--- src/rtl/fifo_read_ctrl.sv ---
// Read-side drain engine: pops words from fifo_async into a small ring buffer
// and presents them on a valid/ready stream, counting delivered words.

module fifo_read_ctrl_chk #(
  parameter int OW = 3
) (
  input logic          clk,
  input logic          rst,
  input logic          cap,
  input logic          pop,
  input logic [OW-1:0] occ,
  input logic [OW-1:0] depth
);

  // A capture into a full buffer without a simultaneous pop would overwrite a word
  always_ff @(posedge clk) begin
    if (!rst) begin
      assert (!(cap && (occ == depth) && !pop))
        else $error("fifo_read_ctrl: capture into full buffer");
    end
  end

endmodule

module fifo_read_ctrl #(
  parameter int DW        = 8,
  parameter int BUF_DEPTH = 4,
  parameter int CW        = 16
) (
  input  logic          rd_clk,
  input  logic          rst,
  input  logic          en,
  input  logic          fifo_empty,
  output logic          fifo_rd,
  input  logic [DW-1:0] fifo_data,
  output logic          m_valid,
  output logic [DW-1:0] m_data,
  input  logic          m_ready,
  output logic [CW-1:0] rd_count,
  output logic          busy
);

  localparam int AW = (BUF_DEPTH > 1) ? $clog2(BUF_DEPTH) : 1;
  localparam int OW = AW + 1;
  localparam logic [OW-1:0] DEPTH   = OW'(BUF_DEPTH);
  localparam logic [OW:0]   DEPTH_X = (OW + 1)'(BUF_DEPTH);
  localparam logic [AW-1:0] PTR_ONE = AW'(1);
  localparam logic [OW-1:0] OCC_ONE = OW'(1);

  typedef enum logic [1:0] {
    IDLE  = 2'd0,
    RUN   = 2'd1,
    DRAIN = 2'd2
  } state_t;

  state_t        state_q, state_d;
  logic [AW-1:0] wr_ptr_q, wr_ptr_d, rd_ptr_q, rd_ptr_d;
  logic [OW-1:0] occ_q, occ_d;
  logic          rd_pend_q, rd_pend_d;
  logic [CW-1:0] rd_count_q, rd_count_d;
  logic [DW-1:0] buf_q [BUF_DEPTH];
  logic [DW-1:0] buf_d [BUF_DEPTH];
  logic [OW:0]   fill_s;
  logic          pop_s;

  // In-flight read counts against capacity so the buffer can never overflow
  assign fill_s   = {1'b0, occ_q} + {{OW{1'b0}}, rd_pend_q};
  assign fifo_rd  = (state_q == RUN) && !fifo_empty && (fill_s < DEPTH_X);
  assign m_valid  = (occ_q != {OW{1'b0}});
  assign m_data   = buf_q[rd_ptr_q];
  assign rd_count = rd_count_q;
  assign busy     = (state_q != IDLE) || m_valid || rd_pend_q;
  assign pop_s    = m_valid && m_ready;

  // Next-state logic for FSM, buffer pointers, occupancy and counter
  always_comb begin
    state_d    = state_q;
    buf_d      = buf_q;
    rd_pend_d  = fifo_rd;
    rd_count_d = rd_count_q + {{(CW-1){1'b0}}, pop_s};
    case (state_q)
      IDLE:    if (en) state_d = RUN; else state_d = IDLE;
      RUN:     if (!en) state_d = DRAIN; else state_d = RUN;
      DRAIN: begin
        if (en) state_d = RUN;
        else if (!m_valid && !rd_pend_q) state_d = IDLE;
        else state_d = DRAIN;
      end
      default: state_d = IDLE;
    endcase
    if (rd_pend_q) begin
      buf_d[wr_ptr_q] = fifo_data;
      wr_ptr_d        = wr_ptr_q + PTR_ONE;
    end else begin
      wr_ptr_d        = wr_ptr_q;
    end
    if (pop_s) rd_ptr_d = rd_ptr_q + PTR_ONE; else rd_ptr_d = rd_ptr_q;
    case ({rd_pend_q, pop_s})
      2'b10:   occ_d = occ_q + OCC_ONE;
      2'b01:   occ_d = occ_q - OCC_ONE;
      default: occ_d = occ_q;
    endcase
  end

  // State registers; reset discards buffered and in-flight words
  always_ff @(posedge rd_clk or posedge rst) begin
    if (rst) begin
      state_q    <= IDLE;
      wr_ptr_q   <= {AW{1'b0}};
      rd_ptr_q   <= {AW{1'b0}};
      occ_q      <= {OW{1'b0}};
      rd_pend_q  <= 1'b0;
      rd_count_q <= {CW{1'b0}};
      for (int i = 0; i < BUF_DEPTH; i++) buf_q[i] <= {DW{1'b0}};
    end else begin
      state_q    <= state_d;
      wr_ptr_q   <= wr_ptr_d;
      rd_ptr_q   <= rd_ptr_d;
      occ_q      <= occ_d;
      rd_pend_q  <= rd_pend_d;
      rd_count_q <= rd_count_d;
      buf_q      <= buf_d;
    end
  end

  fifo_read_ctrl_chk #(.OW(OW)) u_chk (
    .clk   (rd_clk),
    .rst   (rst),
    .cap   (rd_pend_q),
    .pop   (pop_s),
    .occ   (occ_q),
    .depth (DEPTH)
  );

endmodule
--- config.mk ---
export PLATFORM = ihp-sg13g2
export DESIGN_NAME = fifo_read_ctrl
export DESIGN_NICKNAME = d
export VERILOG_FILES = /design/src/rtl/fifo_read_ctrl.sv
export SDC_FILE = /design/constraint.sdc
export NUM_CORES = 1
export LEC_CHECK = 0
export BUFFER_PORTS_ARGS = -buffer_cell sg13g2_buf_1
export CAP_MARGIN = 40
export CORE_UTILIZATION = 30
export DETAILED_ROUTE_END_ITERATION = 6
export GPL_TIMING_DRIVEN = 0
export PLACE_DENSITY_LB_ADDON = 0.12
export SYNTH_ARGS = -nofsm -noshare
export SYNTH_HDL_FRONTEND = slang
export SYNTH_SLANG_ARGS = --single-unit
--- constraint.sdc ---
create_clock -name rd_clk -period 1.4 [get_ports rd_clk]
set_input_delay 0 -clock rd_clk [delete_from_list [all_inputs] [get_ports rd_clk]]
set_output_delay 0 -clock rd_clk [all_outputs]
set_load 0.02 [all_outputs]
--- ihp-sg13g2_excerpts/config.mk ---
# From ihp-sg13g2/config.mk (excerpt)
# A value set with ?= is a default, which the design's own settings replace.
export DONT_USE_CELLS += \
sg13g2_lgcp_1 \
sg13g2_sighold \
sg13g2_slgcp_1 \
sg13g2_dfrbp_2
export MIN_ROUTING_LAYER    ?= Metal2
export MAX_ROUTING_LAYER    ?= Metal5
--- ihp-sg13g2_excerpts/tech.lef ---
# From ihp-sg13g2/lef/sg13g2_tech.lef (excerpt)
LAYER Metal2
  TYPE ROUTING ;
  DIRECTION VERTICAL ;
  PITCH 0.48 ;
  WIDTH 0.20 ;
END Metal2
LAYER Metal3
  TYPE ROUTING ;
  DIRECTION HORIZONTAL ;
  PITCH 0.42 ;
  WIDTH 0.20 ;
END Metal3
LAYER Metal4
  TYPE ROUTING ;
  DIRECTION VERTICAL ;
  PITCH 0.48 ;
  WIDTH 0.20 ;
END Metal4
LAYER Metal5
  TYPE ROUTING ;
  DIRECTION HORIZONTAL ;
  PITCH 0.42 ;
  WIDTH 0.20 ;
END Metal5
# From ihp-sg13g2/lef/sg13g2_stdcell.lef (excerpt)
SITE CoreSite
  CLASS CORE ;
  SIZE 0.48 BY 3.78 ;
END CoreSite
--- ihp-sg13g2_excerpts/setRC.tcl ---
# From ihp-sg13g2/setRC.tcl (excerpt)
# Resistance in kohm and capacitance in pF, per um of wire. Final timing uses extracted values instead.
set_layer_rc -layer Metal2 -resistance 2.53519E-03 -capacitance 1.69121E-04
set_layer_rc -layer Metal3 -resistance 1.54329E-03 -capacitance 1.82832E-04
set_layer_rc -layer Metal4 -resistance 6.31424E-04 -capacitance 1.66454E-04
set_layer_rc -layer Metal5 -resistance 6.84051E-04 -capacitance 8.57431E-05
set_wire_rc -signal -resistance 2.07259E-03 -capacitance 1.73072E-04
set_wire_rc -clock -resistance 2.48603E-03 -capacitance 1.44812E-04
--- ihp-sg13g2_excerpts/cells.lib ---
/* Parts of the Liberty data used for synthesis and timing (excerpt, values as in the source). It
   holds, for a selection of cell families, the type with the most instances after synthesis of run
   1. Some cells of the worst setup path after synthesis of run 1 are included. Some of that path's
   arcs have their delay table, with only the index points near the path's slews and loads. Of an
   arc's conditions, only those that set its delay on the path are kept. Further tables are
   examples, with their first few index points only. Other cells, attributes and tables are omitted.
   */
/* ihp-sg13g2/lib/sg13g2_stdcell_typ_1p20V_25C.lib */
library (sg13g2_stdcell_typ_1p20V_25C) {
  delay_model : table_lookup;
  capacitive_load_unit (1,pf);
  leakage_power_unit : "1pW";
  time_unit : "1ns";
  voltage_unit : "1V";
  input_threshold_pct_fall : 50;
  input_threshold_pct_rise : 50;
  nom_temperature : 25;
  nom_voltage : 1.2;
  output_threshold_pct_fall : 50;
  output_threshold_pct_rise : 50;
  slew_lower_threshold_pct_fall : 20;
  slew_lower_threshold_pct_rise : 20;
  slew_upper_threshold_pct_fall : 80;
  slew_upper_threshold_pct_rise : 80;
  operating_conditions (sg13g2_stdcell_typ_1p20V_25C) {
    process : 1;
    temperature : 25;
    voltage : 1.2;
  }
  power_lut_template (POWER_7x7ds1) {
    variable_1 : input_transition_time;
    variable_2 : total_output_net_capacitance;
  }
  lu_table_template (TIMING_DELAY_7x7ds1) {
    variable_1 : input_net_transition;
    variable_2 : total_output_net_capacitance;
  }
  power_lut_template (passive_POWER_7x1ds1) {
    variable_1 : input_transition_time;
  }
  cell (sg13g2_dfrbpq_1) {
    area : 48.9888;
    cell_leakage_power : 510.516;
    pin (Q) {
      direction : "output";
      function : "IQ";
      timing () {
        related_pin : "CLK";
        timing_sense : non_unate;
        timing_type : rising_edge;
        cell_rise (TIMING_DELAY_7x7ds1) {
          index_1 ("0.0186, 0.0966");
          index_2 ("0.0234, 0.039, 0.0648");
          values ( \
            "0.221556, 0.264872, 0.336742", \
            "0.259702, 0.303134, 0.374646" \
          );
        }
      }
    }
    pin (CLK) {
      direction : "input";
      capacitance : 0.00276968;
      internal_power () {
        rise_power (passive_POWER_7x1ds1) {
          index_1 ("0.0186, 0.0966, 0.174");
          values ( \
            "0.0110468, 0.0106605, 0.0106869" \
          );
        }
      }
    }
    pin (D) {
      direction : "input";
      capacitance : 0.00141962;
    }
    pin (RESET_B) {
      direction : "input";
      capacitance : 0.00508666;
    }
    ff (IQ,IQN) {
      clear : "RESET_B'";
      clocked_on : "CLK";
      next_state : "D";
    }
  }
  cell (sg13g2_mux2_1) {
    area : 18.144;
    cell_leakage_power : 246.339;
    pin (X) {
      direction : "output";
      function : "(!S*A0)+(S*A1)";
      internal_power () {
        related_pin : "S";
        rise_power (POWER_7x7ds1) {
          index_1 ("0.0186, 0.0966, 0.174");
          index_2 ("0.001, 0.0234, 0.039");
          values ( \
            "0.00907677, 0.00945737, 0.00948487", \
            "0.00898543, 0.00934673, 0.00940513", \
            "0.00895423, 0.00924473, 0.00930633" \
          );
        }
      }
    }
    pin (A0) {
      direction : "input";
      capacitance : 0.00278055;
    }
    pin (A1) {
      direction : "input";
      capacitance : 0.00288461;
    }
    pin (S) {
      direction : "input";
      capacitance : 0.00505031;
    }
  }
  cell (sg13g2_nand3_1) {
    area : 9.072;
    pin (Y) {
      direction : "output";
      function : "!(A*B*C)";
      timing () {
        related_pin : "B";
        timing_sense : negative_unate;
        timing_type : combinational;
        cell_fall (TIMING_DELAY_7x7ds1) {
          index_1 ("0.0966, 0.174");
          index_2 ("0.001, 0.0234, 0.039");
          values ( \
            "0.0793009, 0.223065, 0.316535", \
            "0.0964369, 0.254611, 0.349713" \
          );
        }
      }
    }
    pin (A) {
      direction : "input";
      capacitance : 0.00287977;
    }
    pin (B) {
      direction : "input";
      capacitance : 0.00300949;
    }
    pin (C) {
      direction : "input";
      capacitance : 0.00297917;
    }
  }
  cell (sg13g2_nand4_1) {
    area : 10.8864;
    pin (Y) {
      direction : "output";
      function : "!(A*B*C*D)";
      timing () {
        related_pin : "D";
        timing_sense : negative_unate;
        timing_type : combinational;
        cell_fall (TIMING_DELAY_7x7ds1) {
          index_1 ("0.174, 0.3294");
          index_2 ("0.001, 0.0234, 0.039");
          values ( \
            "0.1265, 0.313436, 0.436884", \
            "0.15249, 0.354015, 0.480567" \
          );
        }
      }
    }
    pin (A) {
      direction : "input";
      capacitance : 0.00287103;
    }
    pin (B) {
      direction : "input";
      capacitance : 0.00301034;
    }
    pin (C) {
      direction : "input";
      capacitance : 0.00302907;
    }
    pin (D) {
      direction : "input";
      capacitance : 0.00299934;
    }
  }
  cell (sg13g2_nor4_2) {
    area : 21.7728;
    pin (Y) {
      direction : "output";
      function : "!(A+B+C+D)";
      timing () {
        related_pin : "B";
        timing_sense : negative_unate;
        timing_type : combinational;
        cell_rise (TIMING_DELAY_7x7ds1) {
          index_1 ("0.0966, 0.174, 0.3294");
          index_2 ("0.001, 0.0468, 0.078");
          values ( \
            "0.131772, 0.407908, 0.592791", \
            "0.148284, 0.429142, 0.614416", \
            "0.171035, 0.469407, 0.655678" \
          );
        }
      }
    }
    pin (A) {
      direction : "input";
      capacitance : 0.00575888;
    }
    pin (B) {
      direction : "input";
      capacitance : 0.00571716;
    }
    pin (C) {
      direction : "input";
      capacitance : 0.00567206;
    }
    pin (D) {
      direction : "input";
      capacitance : 0.00553397;
    }
  }
  cell (sg13g2_xnor2_1) {
    area : 14.5152;
    cell_leakage_power : 194.767;
    pin (Y) {
      direction : "output";
      function : "!(A^B)";
      timing () {
        related_pin : "B";
        timing_sense : positive_unate;
        timing_type : combinational;
        when : "A";
        cell_fall (TIMING_DELAY_7x7ds1) {
          index_1 ("0.0966, 0.174");
          index_2 ("0.001, 0.0234, 0.039");
          values ( \
            "0.103958, 0.197621, 0.261463", \
            "0.124748, 0.219568, 0.283388" \
          );
        }
      }
    }
    pin (A) {
      direction : "input";
      capacitance : 0.00562179;
    }
    pin (B) {
      direction : "input";
      capacitance : 0.00508831;
    }
  }
}
# == Use of the excerpt's cells after synthesis of run 1 ==
# synth_cells_by_type
cell_type,count,area_um2
dfrbpq_1,58,2841.4
mux2_1,32,580.6
xnor2_1,18,261.3
nand3_1,10,90.7
nand4_1,4,43.5
nor4_2,1,21.8
other types (20),54,749.3
total,177,4588.6

# == Cell delays on the worst setup path before layout of run 1 ==
# No wires, ideal clock.
# synth_launch
path_type,register to register
launch_clk_at_ns,0.0000
# synth_path_arcs
cell_type,pins,edge_in_out,in_slew_ns,fanout,load_cap_pF,cell_delay_ns
dfrbpq_1,CLK to Q,rise to rise,0.0000,4,0.0319,0.2360
nand3_1,B to Y,rise to fall,0.1371,4,0.0144,0.1790
nor4_2,B to Y,fall to rise,0.1495,6,0.0207,0.2634
nand4_1,D to Y,rise to fall,0.2407,1,0.0051,0.1727
xnor2_1,B to Y,fall to fall,0.1128,1,0.0014,0.1101
# synth_capture
t_arrival_ns,0.9613
required_time_ns,1.2753
setup_slack_ns,0.3140

==> out/results.md, run 1 <==
| Step | Result | This run |
|:---|:---|:---|
| status | Status | finished, violations left |
| status | Failing checks | fanout limit |
| worst setup path | Critical path type | input port to register |
| global route | Wire length of the first global-routing pass | 12720 um |
| placed design | Setup WS pre-CTS | 0.1173 ns |
| clocking | Number of sinks driven by the clock tree | 58 |
| logic synthesis | Netlist cell types | 26 |
| power and ir drop | Leakage | 616.1 nW |
| timing | Pins over their fanout limit | 1 |
| worst setup path | Reg-to-reg critical path endpoint | rd_count[13] |
| worst setup path | CP Cell Sequence | dlygate4sd3_1 -> buf_1 -> buf_1 -> nand3_1 -> nor4_2 -> nand4_1 -> xnor2_1 |
| flow run | Max-cap violations | 0 |
| layout | P&R area growth vs syn | 21.71% |
| floorplan | Row cnt | 32 |
| route | Wirelength per Cell | 30.71 um |
| worst setup path | CP most frequent cell | sg13g2_buf_1 |
| logic synthesis | Synth warn | 1 |
| worst setup path | Sort of element at the end of the critical path | register |
| clocking | Post-CTS Setup Bufs | 0 |
| global route | Largest net degree at the start of global routing | 17 |
| logic synthesis | Combined area of all synthesized cells | 4589 um^2 |
| floorplan | Initial standard-cell utilization of the core | 0.3075 |
| worst setup path | Peak fanout along the critical path | 8 |
| layout | Antenna Diode Count | 0 |
| route | Vias after detailed routing | 1574 |
| logic synthesis | Xor-xnor portion of the synthesized cell area | 0.07276 |
| logic synthesis | Most frequently used flop master after synthesis | sg13g2_dfrbpq_1 |
| clocking | Clock slew seen by the registers of the worst setup and hold paths | 0.03 ns |
| logic synthesis | Cells after synthesis | 177 |
| worst setup path | Arr. time, crit path | 1.50 ns |
| logic synthesis | Largest family of logic cells by synthesized area | multiplexers |
| route | DRC viols | 0 |
| timing | Max-slew violations | 0 |
| logic synthesis | Multiplexer share of the synthesized area | 0.1930 |
| placed design | Placed Cells | 229 |
| worst setup path | Largest incremental delay on the critical path | 0.36 ns |
| global route | Number of global-route vias before repair | 1810 |
| clocking | Worst-case clock buffer depth | 2 |
| clocking | Clk Tree Root Cell | sg13g2_buf_4 |
| floorplan | Core ar. | 14920 um^2 |
| route | Detailed Route Iter0 Violations | 67 |
| worst setup path | Element type at the critical path start | input port |
| worst hold path | Worst min-delay path category | input port to async pin |
| logic synthesis | Mapped Avg Cell Area | 25.92 um^2 |
| floorplan | Tap Count | 0 |
| layout | Final Util | 0.3743 |
| worst setup path | Slack of the worst reg-to-reg path | 0.19 ns |
| floorplan | Die height | 158.7 um |
| timing | Relative slew slack | 0.8053 |
| timing | Upper clock frequency limit | 0.7708 GHz |
| timing | Finish-stage setup viols | 0 |
| logic synthesis | Most instantiated library cell after synthesis | sg13g2_dfrbpq_1 |
| global route | Aggregate global-route resource usage | 0.04605 |
| logic synthesis | Leading post-synthesis cells by cell area | sg13g2_dfrbpq_1, sg13g2_mux2_1, sg13g2_mux4_1 |
| logic synthesis | Area share of and/or/nand/nor cells after synthesis | 0.08541 |
| placed design | Detail Placement HPWL | 5603 um |
| floorplan | Count of pins on the block boundary | 40 |
| logic synthesis | Most frequent cells after synthesis | sg13g2_dfrbpq_1, sg13g2_mux2_1, sg13g2_xnor2_1 |
| layout | Multi-input gate area | 1678 um^2 |
| worst setup path | Number of buffers and inverters on the critical path | 3 |
| worst setup path | Data required, critical path | 1.60 ns |
| logic synthesis | Compound-Gate Fraction of Synth Area | 0.01305 |
| route | Residual antenna-violating net count after detailed routing | 0 |
| floorplan | Horizontal die dimension | 158.7 um |
| clocking | Htree depth | 4 |
| route | Detail-routed via count per cell | 5.985 |
| logic synthesis | Yosys top cell area share | 0.6192 |
| route | Length of the first detailed-routing pass in iterations | 3 |
| logic synthesis | Synthesized Nets | 190 |
| timing | Minimum clock period after layout | 1.297 ns |
| placed design | RePlAce Congestion | 0.4936 |
| layout | Filler Cell Count | 928 |
| route | Detailed-route wire length | 8078 um |
| power and ir drop | PnR Total Power | 0.006231 W |
| timing | Post-route clock period utilization | 0.9267 |
| timing | Fin. Hold Viols | 0 |
| logic synthesis | Sequential share of the synthesized area | 0.6192 |
| global route | Overflow left after global routing | 0 |
| floorplan | Total die area | 25180 um^2 |
| global route | Initial antenna violation count | 0 |
| worst setup path | Cell with the largest stage delay on the worst path | sg13g2_nor4_2 |
| logic synthesis | Synth area leader | sg13g2_dfrbpq_1 |
| timing | Setup repair after global routing missed its margin | no |
| timing | Actual slew at the worst max-slew pin | 0.4881 ns |
| clocking | Total CTS buffers | 17 |
| power and ir drop | Pwr/cell area | 1116 nW/um^2 |
| worst setup path | Largest delay contributor family on the critical path | simple AND/OR/NAND/NOR gates |
| layout | Layout Cells excl Fill | 263 |
| logic synthesis | Flip-flop and latch count after synthesis | 58 |
| clocking | Worst-skew pair later-pin latency | 0.33 ns |
| timing | Fin Clk Skew | 0.003226 ns |
| placed design | # port buffers | 39 |
| layout | Number of nets in the finished design | 272 |
| clocking | CTS tree | built |
| power and ir drop | Worst voltage drop across the vdd grid | 11970 uV |
| layout | Seq. cell area | 2841 um^2 |
| timing | Post-layout worst setup margin | 0.1026 ns |
| worst setup path | Crit Reg-Reg Startpoint | rd_count[0] |
| timing | Worst hold slack | 0.04478 ns |
| worst setup path | Cell depth of the worst flop-to-flop path | 4 |
| layout | Fraction of layout cells with a size suffix above 1 | 0.08745 |
## worst register-to-register path: stages (launching register included)
cell             delay, ns
sg13g2_dfrbpq_1       0.21
sg13g2_nand3_1        0.20
sg13g2_nor4_2         0.36
sg13g2_nand4_1        0.20
sg13g2_xnor2_1        0.12
## metal layers
layer,up-vias,GRT usage,part of all wire,wire [um]
Metal2,709,0.1084,0.53,4244
Metal4,0,0,0.0020,16
Metal1,859,-,-,-
Metal3,6,0.07899,0.47,3817
Metal5,-,0,0,0
## through the flow
stage          instance area [um^2]  TNS, ns
3_5_place_dp                   4966        0
2_1_floorplan                  4589        0
5_1_grt                        5585        0
3_3_place_gp                   4872   -21.30
6_report                       5585        0
4_1_cts                        5579        0
## layout by cell type, fill, tap and decap left out, drive strengths merged, types with 2 or more instances in the layout
cell,count
inv,13
nand2,6
xnor2,18
nand3,10
a21oi,3
xor2,5
nor3,4
nand4,4
o21ai,2
nor2,3
mux2,32
dlygate4sd3,11
nor4,2
buf,74
and4,2
nand3b,3
dfrbpq,58
mux4,8
## how the worst max path moves through the flow
stage / start / endpoint / cells after the start
6_report: m_ready / rd_count[13] / 7
3_3_place_gp: rst / buf_q[31] / 2
4_1_cts: rd_ptr_q[0] / m_data[6] / 4
2_1_floorplan: rst / buf_q[0] / 1
5_1_grt: m_ready / rd_count[9] / 7
3_5_place_dp: m_ready / rd_count[13] / 6
## cells by family (layout without fill, tap and decap cells)
kind of cell              after synthesis  count (layout)
AOI/OAI and AO/OA                       6               6
xor gates and xnor gates               23              23
buffers and inverters                  12              98
DFF                                    58              58
muxes                                  40              40
and+or+nand+nor                        38              38
## layout make-up
cell class | count | share of cell area
multi-input cells | 107 | 0.3005
inverters | 7 | 0.007148
flip-flops and latches | 58 | 0.5088
clock buffers | 17 | 0.07018
plain buffers | 5 | 0.006498
repair buffers | 63 | 0.1010
clock inverters | 6 | 0.005848
## registers in the layout, indices dropped and copies added (netlist names)
signal and cells:
buf_q 32, rd_count 16, occ_q 3, rd_ptr_q 2, state_q 2, wr_ptr_q 2
rd_pend_q 1
## report_power, final
part	switching, W	total (W)	internal, W
clock	0.000493	0.00136	0.000871
sequential	0.000271	0.00340	0.00313
combinational	0.000670	0.00146	0.000791
total	0.00143	0.00623	0.00480
## timing repair
item                                    CTS  global route
hold buffers                             11             0
resized for setup                         2             1
endpoints found under the hold margin    36             0
endpoints found under the setup margin    7             6
(Power assumes the default switching activity.)
==> inputs of run 2 (changes only) <==
- PLACE_DENSITY: not set -> 0.45
- PLACE_DENSITY_LB_ADDON: 0.12 -> not set
- SYNTH_HIERARCHICAL: not set -> 1
==> out/results.md, run 2 <==
| Step | Result | This run |
|:---|:---|:---|
| logic synthesis | Combined area of all synthesized cells | 4589 um^2 |
| power and ir drop | P_int | 0.004790 W |
| layout | P&R area growth vs syn | 21.75% |
| logic synthesis | Area share of and/or/nand/nor cells after synthesis | 0.08541 |
| power and ir drop | Part of the total power dissipated in sequential elements | 0.549 |
| global route | Initial antenna violation count | 0 |
| timing | Relative slew slack | 0.8104 |
| floorplan | Die height | 158.7 um |
| timing | Fin Clk Skew | 0.002173 ns |
| logic synthesis | Largest family of logic cells by synthesized area | multiplexers |
| clocking | Clk Tree Root Cell | sg13g2_buf_4 |
| worst setup path | Reg-to-reg critical path endpoint | rd_count[13] |
| route | Length of the first detailed-routing pass in iterations | 3 |
| floorplan | Count of pins on the block boundary | 40 |
| route | Vias after detailed routing | 1581 |
| clocking | CTS tree | built |
| global route | Wire length of the first global-routing pass | 12660 um |
| global route | Aggregate global-route resource usage | 0.04581 |
| worst setup path | Element type at the critical path start | input port |
| layout | Most common cell after layout, fill and taps aside | sg13g2_dfrbpq_1 |
| clocking | Number of sinks driven by the clock tree | 58 |
| timing | Pins over their fanout limit | 1 |
| layout | Layout Cells excl Fill | 264 |
| worst setup path | Crit Reg-Reg Startpoint | rd_count[0] |
| floorplan | Total die area | 25180 um^2 |
| placed design | Placed Cells | 230 |
| route | Wirelength per Cell | 29.29 um |
| timing | Fin. Hold Viols | 0 |
| worst setup path | Number of buffers and inverters on the critical path | 3 |
| power and ir drop | Switching share of power | 0.2275 |
| status | Status | finished, violations left |
| timing | Post-layout worst setup margin | 0.1067 ns |
| logic synthesis | Flip-flop and latch count after synthesis | 58 |
| worst setup path | Data required, critical path | 1.60 ns |
| floorplan | Core ar. | 14920 um^2 |
| power and ir drop | Clock share of power | 0.218 |
| clocking | Htree depth | 4 |
| worst hold path | Worst min-delay path category | input port to async pin |
| logic synthesis | Cells after synthesis | 177 |
| global route | Overflow left after global routing | 0 |
| power and ir drop | Net switching power of the design | 0.001411 W |
| clocking | Total CTS buffers | 17 |
| placed design | RePlAce Congestion | 0.4837 |
| placed design | Placement Cell Area | 4973 um^2 |
| placed design | Detail Placement HPWL | 5448 um |
| timing | Finish-stage setup viols | 0 |
| timing | Minimum clock period after layout | 1.293 ns |
| clocking | Clock slew seen by the registers of the worst setup and hold paths | 0.03 ns |
| worst setup path | CP Cell Sequence | dlygate4sd3_1 -> buf_1 -> buf_1 -> nand3_1 -> nor4_2 -> nand4_1 -> xnor2_1 |
| global route | Largest net degree at the start of global routing | 17 |
| worst setup path | Cell with the largest stage delay on the worst path | sg13g2_nor4_2 |
| timing | Post-route clock period utilization | 0.9238 |
| floorplan | Tap Count | 0 |
| worst setup path | Critical path type | input port to register |
| clocking | Post-CTS Setup Bufs | 0 |
| logic synthesis | Netlist cell types | 26 |
| floorplan | Row cnt | 32 |
| layout | Number of flip-flops in the largest register | 32 |
| worst setup path | Slack of the worst reg-to-reg path | 0.18 ns |
| floorplan | Horizontal die dimension | 158.7 um |
| timing | Setup repair after global routing missed its margin | no |
| worst setup path | Peak fanout along the critical path | 8 |
| logic synthesis | Synth area leader | sg13g2_dfrbpq_1 |
| flow run | Max-cap violations | 0 |
| timing | Upper clock frequency limit | 0.7732 GHz |
| logic synthesis | Leading post-synthesis cells by cell area | sg13g2_dfrbpq_1, sg13g2_mux2_1, sg13g2_mux4_1 |
| layout | Register containing the most flip-flops in the final layout | buf_q |
| worst setup path | Largest delay contributor family on the critical path | simple AND/OR/NAND/NOR gates |
| logic synthesis | Sequential share of the synthesized area | 0.6192 |
| placed design | Setup WS pre-CTS | 0.1177 ns |
| layout | Filler Cell Count | 901 |
| clocking | Worst-case clock buffer depth | 2 |
| placed design | # port buffers | 39 |
| worst setup path | CP most frequent cell | sg13g2_buf_1 |
| route | DRC viols | 0 |
| clocking | Worst-skew pair later-pin latency | 0.33 ns |
| logic synthesis | Synth warn | 3 |
| logic synthesis | Synthesized Nets | 190 |
| floorplan | Initial standard-cell utilization of the core | 0.3075 |
| timing | Max-slew violations | 0 |
| logic synthesis | Multiplexer share of the synthesized area | 0.1930 |
| route | Residual antenna-violating net count after detailed routing | 0 |
| layout | Fraction of layout cells with a size suffix above 1 | 0.08712 |
| power and ir drop | Worst voltage drop across the vdd grid | 10800 uV |
| logic synthesis | Compound-Gate Fraction of Synth Area | 0.01305 |
| layout | Post-layout instance area | 5587 um^2 |
| logic synthesis | Most instantiated library cell after synthesis | sg13g2_dfrbpq_1 |
| route | Detailed-route wire length | 7732 um |
| logic synthesis | Most frequent cells after synthesis | sg13g2_dfrbpq_1, sg13g2_mux2_1, sg13g2_xnor2_1 |
| global route | Number of global-route vias before repair | 1853 |
| logic synthesis | Xor-xnor portion of the synthesized cell area | 0.07276 |
| power and ir drop | Part of the power in combinational logic | 0.234 |
| worst setup path | Arr. time, crit path | 1.50 ns |
| timing | Actual slew at the worst max-slew pin | 0.4753 ns |
| power and ir drop | Leakage | 623.2 nW |
| route | Detail-routed via count per cell | 5.989 |
| layout | Number of nets in the finished design | 273 |
| layout | Most frequent cells in the layout | sg13g2_dfrbpq_1, sg13g2_buf_1, sg13g2_mux2_1 |
| timing | Worst hold slack | 0.05168 ns |
| status | Failing checks | fanout limit |
| worst setup path | Cell depth of the worst flop-to-flop path | 4 |
| worst setup path | Largest incremental delay on the critical path | 0.36 ns |
| logic synthesis | Mapped Avg Cell Area | 25.92 um^2 |
| logic synthesis | Yosys top cell area share | 0.6192 |
| logic synthesis | Most frequently used flop master after synthesis | sg13g2_dfrbpq_1 |
| worst setup path | Sort of element at the end of the critical path | register |
| route | Detailed Route Iter0 Violations | 85 |
| power and ir drop | Pwr/cell area | 1110 nW/um^2 |
| layout | Antenna Diode Count | 0 |
-- run 2: changes by cell type in the layout (fill, tap and decap cells not counted), sizes merged --
cell,delta
buf,+1
-- run 2: worst max-delay path by stage --
stage	start	to	slack (ns)	cells past startpoint
final	m_ready	rd_count[13]	0.11	7
after global routing	rd_ptr_q[0]	m_data[2]	0.006	4
after CTS	occ_q[0]	busy	0.002	4
after detailed placement	m_ready	rd_count[13]	0.12	6
after global placement	rst	buf_q[6]	-0.36	2
after floorplan	rst	buf_q[0]	0.18	1
-- run 2: worst min-delay path, cell delays in order --
cell	delay (ns)
sg13g2_buf_1	0.05
sg13g2_inv_1	0.05
sg13g2_buf_1	0.14
-- run 2: layout make-up --
| type | count | area, um^2 | share of cell area |
|---|---|---|---|
| Buffer | 5 | 36.29 | 0.006496 |
| Clock buffer | 17 | 391.9 | 0.07015 |
| Clock inverter | 6 | 32.66 | 0.005846 |
| Inverter | 7 | 39.92 | 0.007145 |
| Multi-Input combinational cell | 107 | 1678 | 0.3004 |
| Sequential cell | 58 | 2841 | 0.5086 |
| Timing Repair Buffer | 64 | 566.1 | 0.1013 |
-- run 2: kinds of logic after synthesis --
kind of cell / count (synthesis)
buffers and inverters: 12
and+or+nand+nor: 38
muxes: 40
xor gates and xnor gates: 23
AOI/OAI and AO/OA: 6
DFF: 58
-- run 2: power by group through the flow --
| stage | Clock [W] | Combinational [W] | Sequential (W) |
|---|---|---|---|
| after global routing | 0.00146 | 0.00159 | 0.00347 |
| after CTS | 0.00138 | 0.00149 | 0.00341 |
| final | 0.00135 | 0.00145 | 0.00340 |
| after floorplan | 0 | 0.00103 | 0.00340 |
| after detailed placement | 0 | 0.00145 | 0.00343 |
| after global placement | 0 | 0.00142 | 0.00344 |
-- run 2: timing repair --
item                       4_1_cts  5_1_grt
pin swaps                        0        0
hold endpoints to repair        36        0
gates resized for setup          1        1
hold buffers                    11        0
setup endpoints to repair        6        1
-- run 2: metal layers --
metal   wire (um)  GRT usage  part of all wire
Metal2       3855     0.1056              0.50
Metal3       3874    0.08035              0.50
Metal4          3          0           0.00039
Metal5          0          0                 0
-- run 2: per-stage QoR --
| stage | setup TNS (ns) | total power [W] | util |
|---|---|---|---|
| after detailed placement | 0 | 0.004877 | 0.3333 |
| final | 0 | 0.006202 | 0.3744 |
| after floorplan | 0 | 0.004436 | - |
| after global routing | 0 | 0.006521 | 0.3744 |
| after global placement | -20.21 | 0.004862 | 0.3265 |
| after CTS | 0 | 0.006273 | 0.3739 |
==> inputs of run 3 (changes only) <==
- CORE_MARGIN: not set -> 20
- RECOVER_POWER: not set -> 25
==> out/results.md, run 3 (synthesis gave the netlist of run 2 again) <==
| Step | Result | This run |
|:---|:---|:---|
| status | Status | finished, violations left |
| status | Failing checks | fanout limit |
| route | Sum of routed wire segments on Metal2 | 4238 um |
| placed design | Detail Placement HPWL | 5619 um |
| clocking | Worst-case clock buffer depth | 2 |
| route | Detail-routed via count per cell | 5.883 |
| timing | Finish-stage setup viols | 0 |
| worst setup path | Sort of element at the end of the critical path | output pin |
| layout | Register containing the most flip-flops in the final layout | buf_q |
| timing | Fin Clk Skew | 0.003200 ns |
| placed design | # port buffers | 39 |
| floorplan | Core ar. | 14920 um^2 |
| clocking | Number of sinks driven by the clock tree | 58 |
| route | Amount of wire on Metal4 after detailed routing | 2 um |
| global route | Wire length of the first global-routing pass | 12440 um |
| route | Wirelength per Cell | 30.37 um |
| timing | Relative slew slack | 0.8169 |
| worst setup path | Critical path type | register to output pin |
| route | Detailed-route wire length | 8018 um |
| worst setup path | Arr. time, crit path | 1.30 ns |
| route | Highest metal layer with signal wires | Metal4 |
| placed design | RePlAce Congestion | 0.5011 |
| timing | Max-slew violations | 0 |
| timing | Upper clock frequency limit | 0.7722 GHz |
| floorplan | Die height | 163.7 um |
| worst setup path | Peak fanout along the critical path | 8 |
| placed design | Placement Cell Area | 4973 um^2 |
| worst hold path | Worst min-delay path category | input port to register |
| flow run | Max-cap violations | 0 |
| clocking | Clk Tree Root Cell | sg13g2_buf_4 |
| clocking | Worst-skew pair later-pin latency | 0.32 ns |
| power and ir drop | PnR Total Power | 0.006209 W |
| clocking | Htree depth | 4 |
| timing | Post-route clock period utilization | 0.9250 |
| floorplan | Initial standard-cell utilization of the core | 0.3075 |
| timing | Minimum clock period after layout | 1.295 ns |
| floorplan | Tap Count | 0 |
| timing | Setup repair after global routing missed its margin | no |
| worst setup path | Crit Reg-Reg Startpoint | rd_count[0] |
| floorplan | Horizontal die dimension | 163.7 um |
| layout | Most common cell after layout, fill and taps aside | sg13g2_dfrbpq_1 |
| worst hold path | Cell depth of the worst hold path | 3 |
| global route | Initial antenna violation count | 0 |
| clocking | Post-CTS Setup Bufs | 0 |
| global route | Overflow left after global routing | 0 |
| layout | Most frequent cells in the layout | sg13g2_dfrbpq_1, sg13g2_buf_1, sg13g2_mux2_1 |
| layout | Fraction of layout cells with a size suffix above 1 | 0.08712 |
| layout | P&R area growth vs syn | 21.75% |
| layout | Number of flip-flops in the largest register | 32 |
| global route | Number of global-route vias before repair | 1813 |
| route | Residual antenna-violating net count after detailed routing | 0 |
| worst setup path | Element type at the critical path start | register |
| route | Length of the first detailed-routing pass in iterations | 4 |
| layout | Post-layout instance area | 5587 um^2 |
| worst hold path | Startpoint of the tightest hold check path | en |
| power and ir drop | Worst voltage drop across the vdd grid | 33590 uV |
| timing | Actual slew at the worst max-slew pin | 0.4591 ns |
| global route | Largest net degree at the start of global routing | 17 |
| clocking | Clock slew seen by the registers of the worst setup and hold paths | 0.03 ns |
| clocking | CTS tree | built |
| worst setup path | Launching instance or port of the critical path | rd_ptr_q[0] |
| layout | Number of nets in the finished design | 273 |
| floorplan | Row cnt | 32 |
| layout | Antenna Diode Count | 0 |
| route | Metal3 routed WL | 3777 um |
| floorplan | Total die area | 26790 um^2 |
| route | DRC viols | 0 |
| route | Detailed Route Iter0 Violations | 61 |
| floorplan | Count of pins on the block boundary | 40 |
| worst setup path | Cell depth of the worst flop-to-flop path | 4 |
| clocking | Total CTS buffers | 17 |
| route | Vias after detailed routing | 1553 |
| timing | Pins over their fanout limit | 1 |
| timing | Fin. Hold Viols | 0 |
| global route | Aggregate global-route resource usage | 0.04428 |
| power and ir drop | Pwr/cell area | 1111 nW/um^2 |
| worst setup path | Data required, critical path | 1.40 ns |
| power and ir drop | Leakage | 618.4 nW |
run 3: cell counts in the layout (fill, tap and decap cells not counted):
No cell type changed its count.
run 3: routing by layer:
metal / GRT usage / up-vias
Metal2: 0.1039 / 688
Metal3: 0.07619 / 2
Metal4: 0 / 0
Metal1: - / 863
Metal5: 0 / -
run 3: where the power goes:
part           total [W]  internal, W  switching, W
combinational    0.00144     0.000786      0.000658
sequential       0.00341      0.00313      0.000276
clock            0.00136     0.000871      0.000484
run 3: what timing repair did:
action	4_1_cts	5_1_grt
hold buffers	11	0
endpoints found under the setup margin	7	0
gates resized for setup	2	0
endpoints found under the hold margin	36	0
run 3: worst paths after layout:
path                                end  slack (ns)
setup / recovery              m_data[3]        0.10
max in group asynchronous  rd_count[11]        0.91
setup reg to reg           rd_count[13]        0.22
hold reg to reg            rd_count[15]        0.28
min in group asynchronous   rd_count[3]        0.21
hold / removal               state_q[1]        0.15
run 3: metrics by stage:
stage	hold WS [ns]	setup WS (ns)	cells	util	TNS [ns]
after floorplan	0.05272	0.1751	177	-	0
after global placement	0.1356	-0.3465	216	0.3265	-19.57
after detailed placement	0.1316	0.1609	230	0.3333	0
after CTS	0.1435	0.06973	264	0.3744	0
after global routing	0.1453	0.008783	264	0.3744	0
final	0.1530	0.1050	264	0.3744	0
run 3: worst max-delay path, stage by stage, from the launching register on:
cell and delay (ns):
sg13g2_dfrbpq_1 0.17, sg13g2_buf_1 0.14, sg13g2_buf_2 0.25, sg13g2_mux4_1 0.28, sg13g2_buf_1 0.13
run 3: layout make-up:
type,count,area (um^2)
clock buffer,17,391.9
buffer,5,36.29
fill,919,9335
sequential,58,2841
timing repair buffer,64,566.1
multi-input combinational,107,1678
clock inverter,6,32.66
inverter,7,39.92
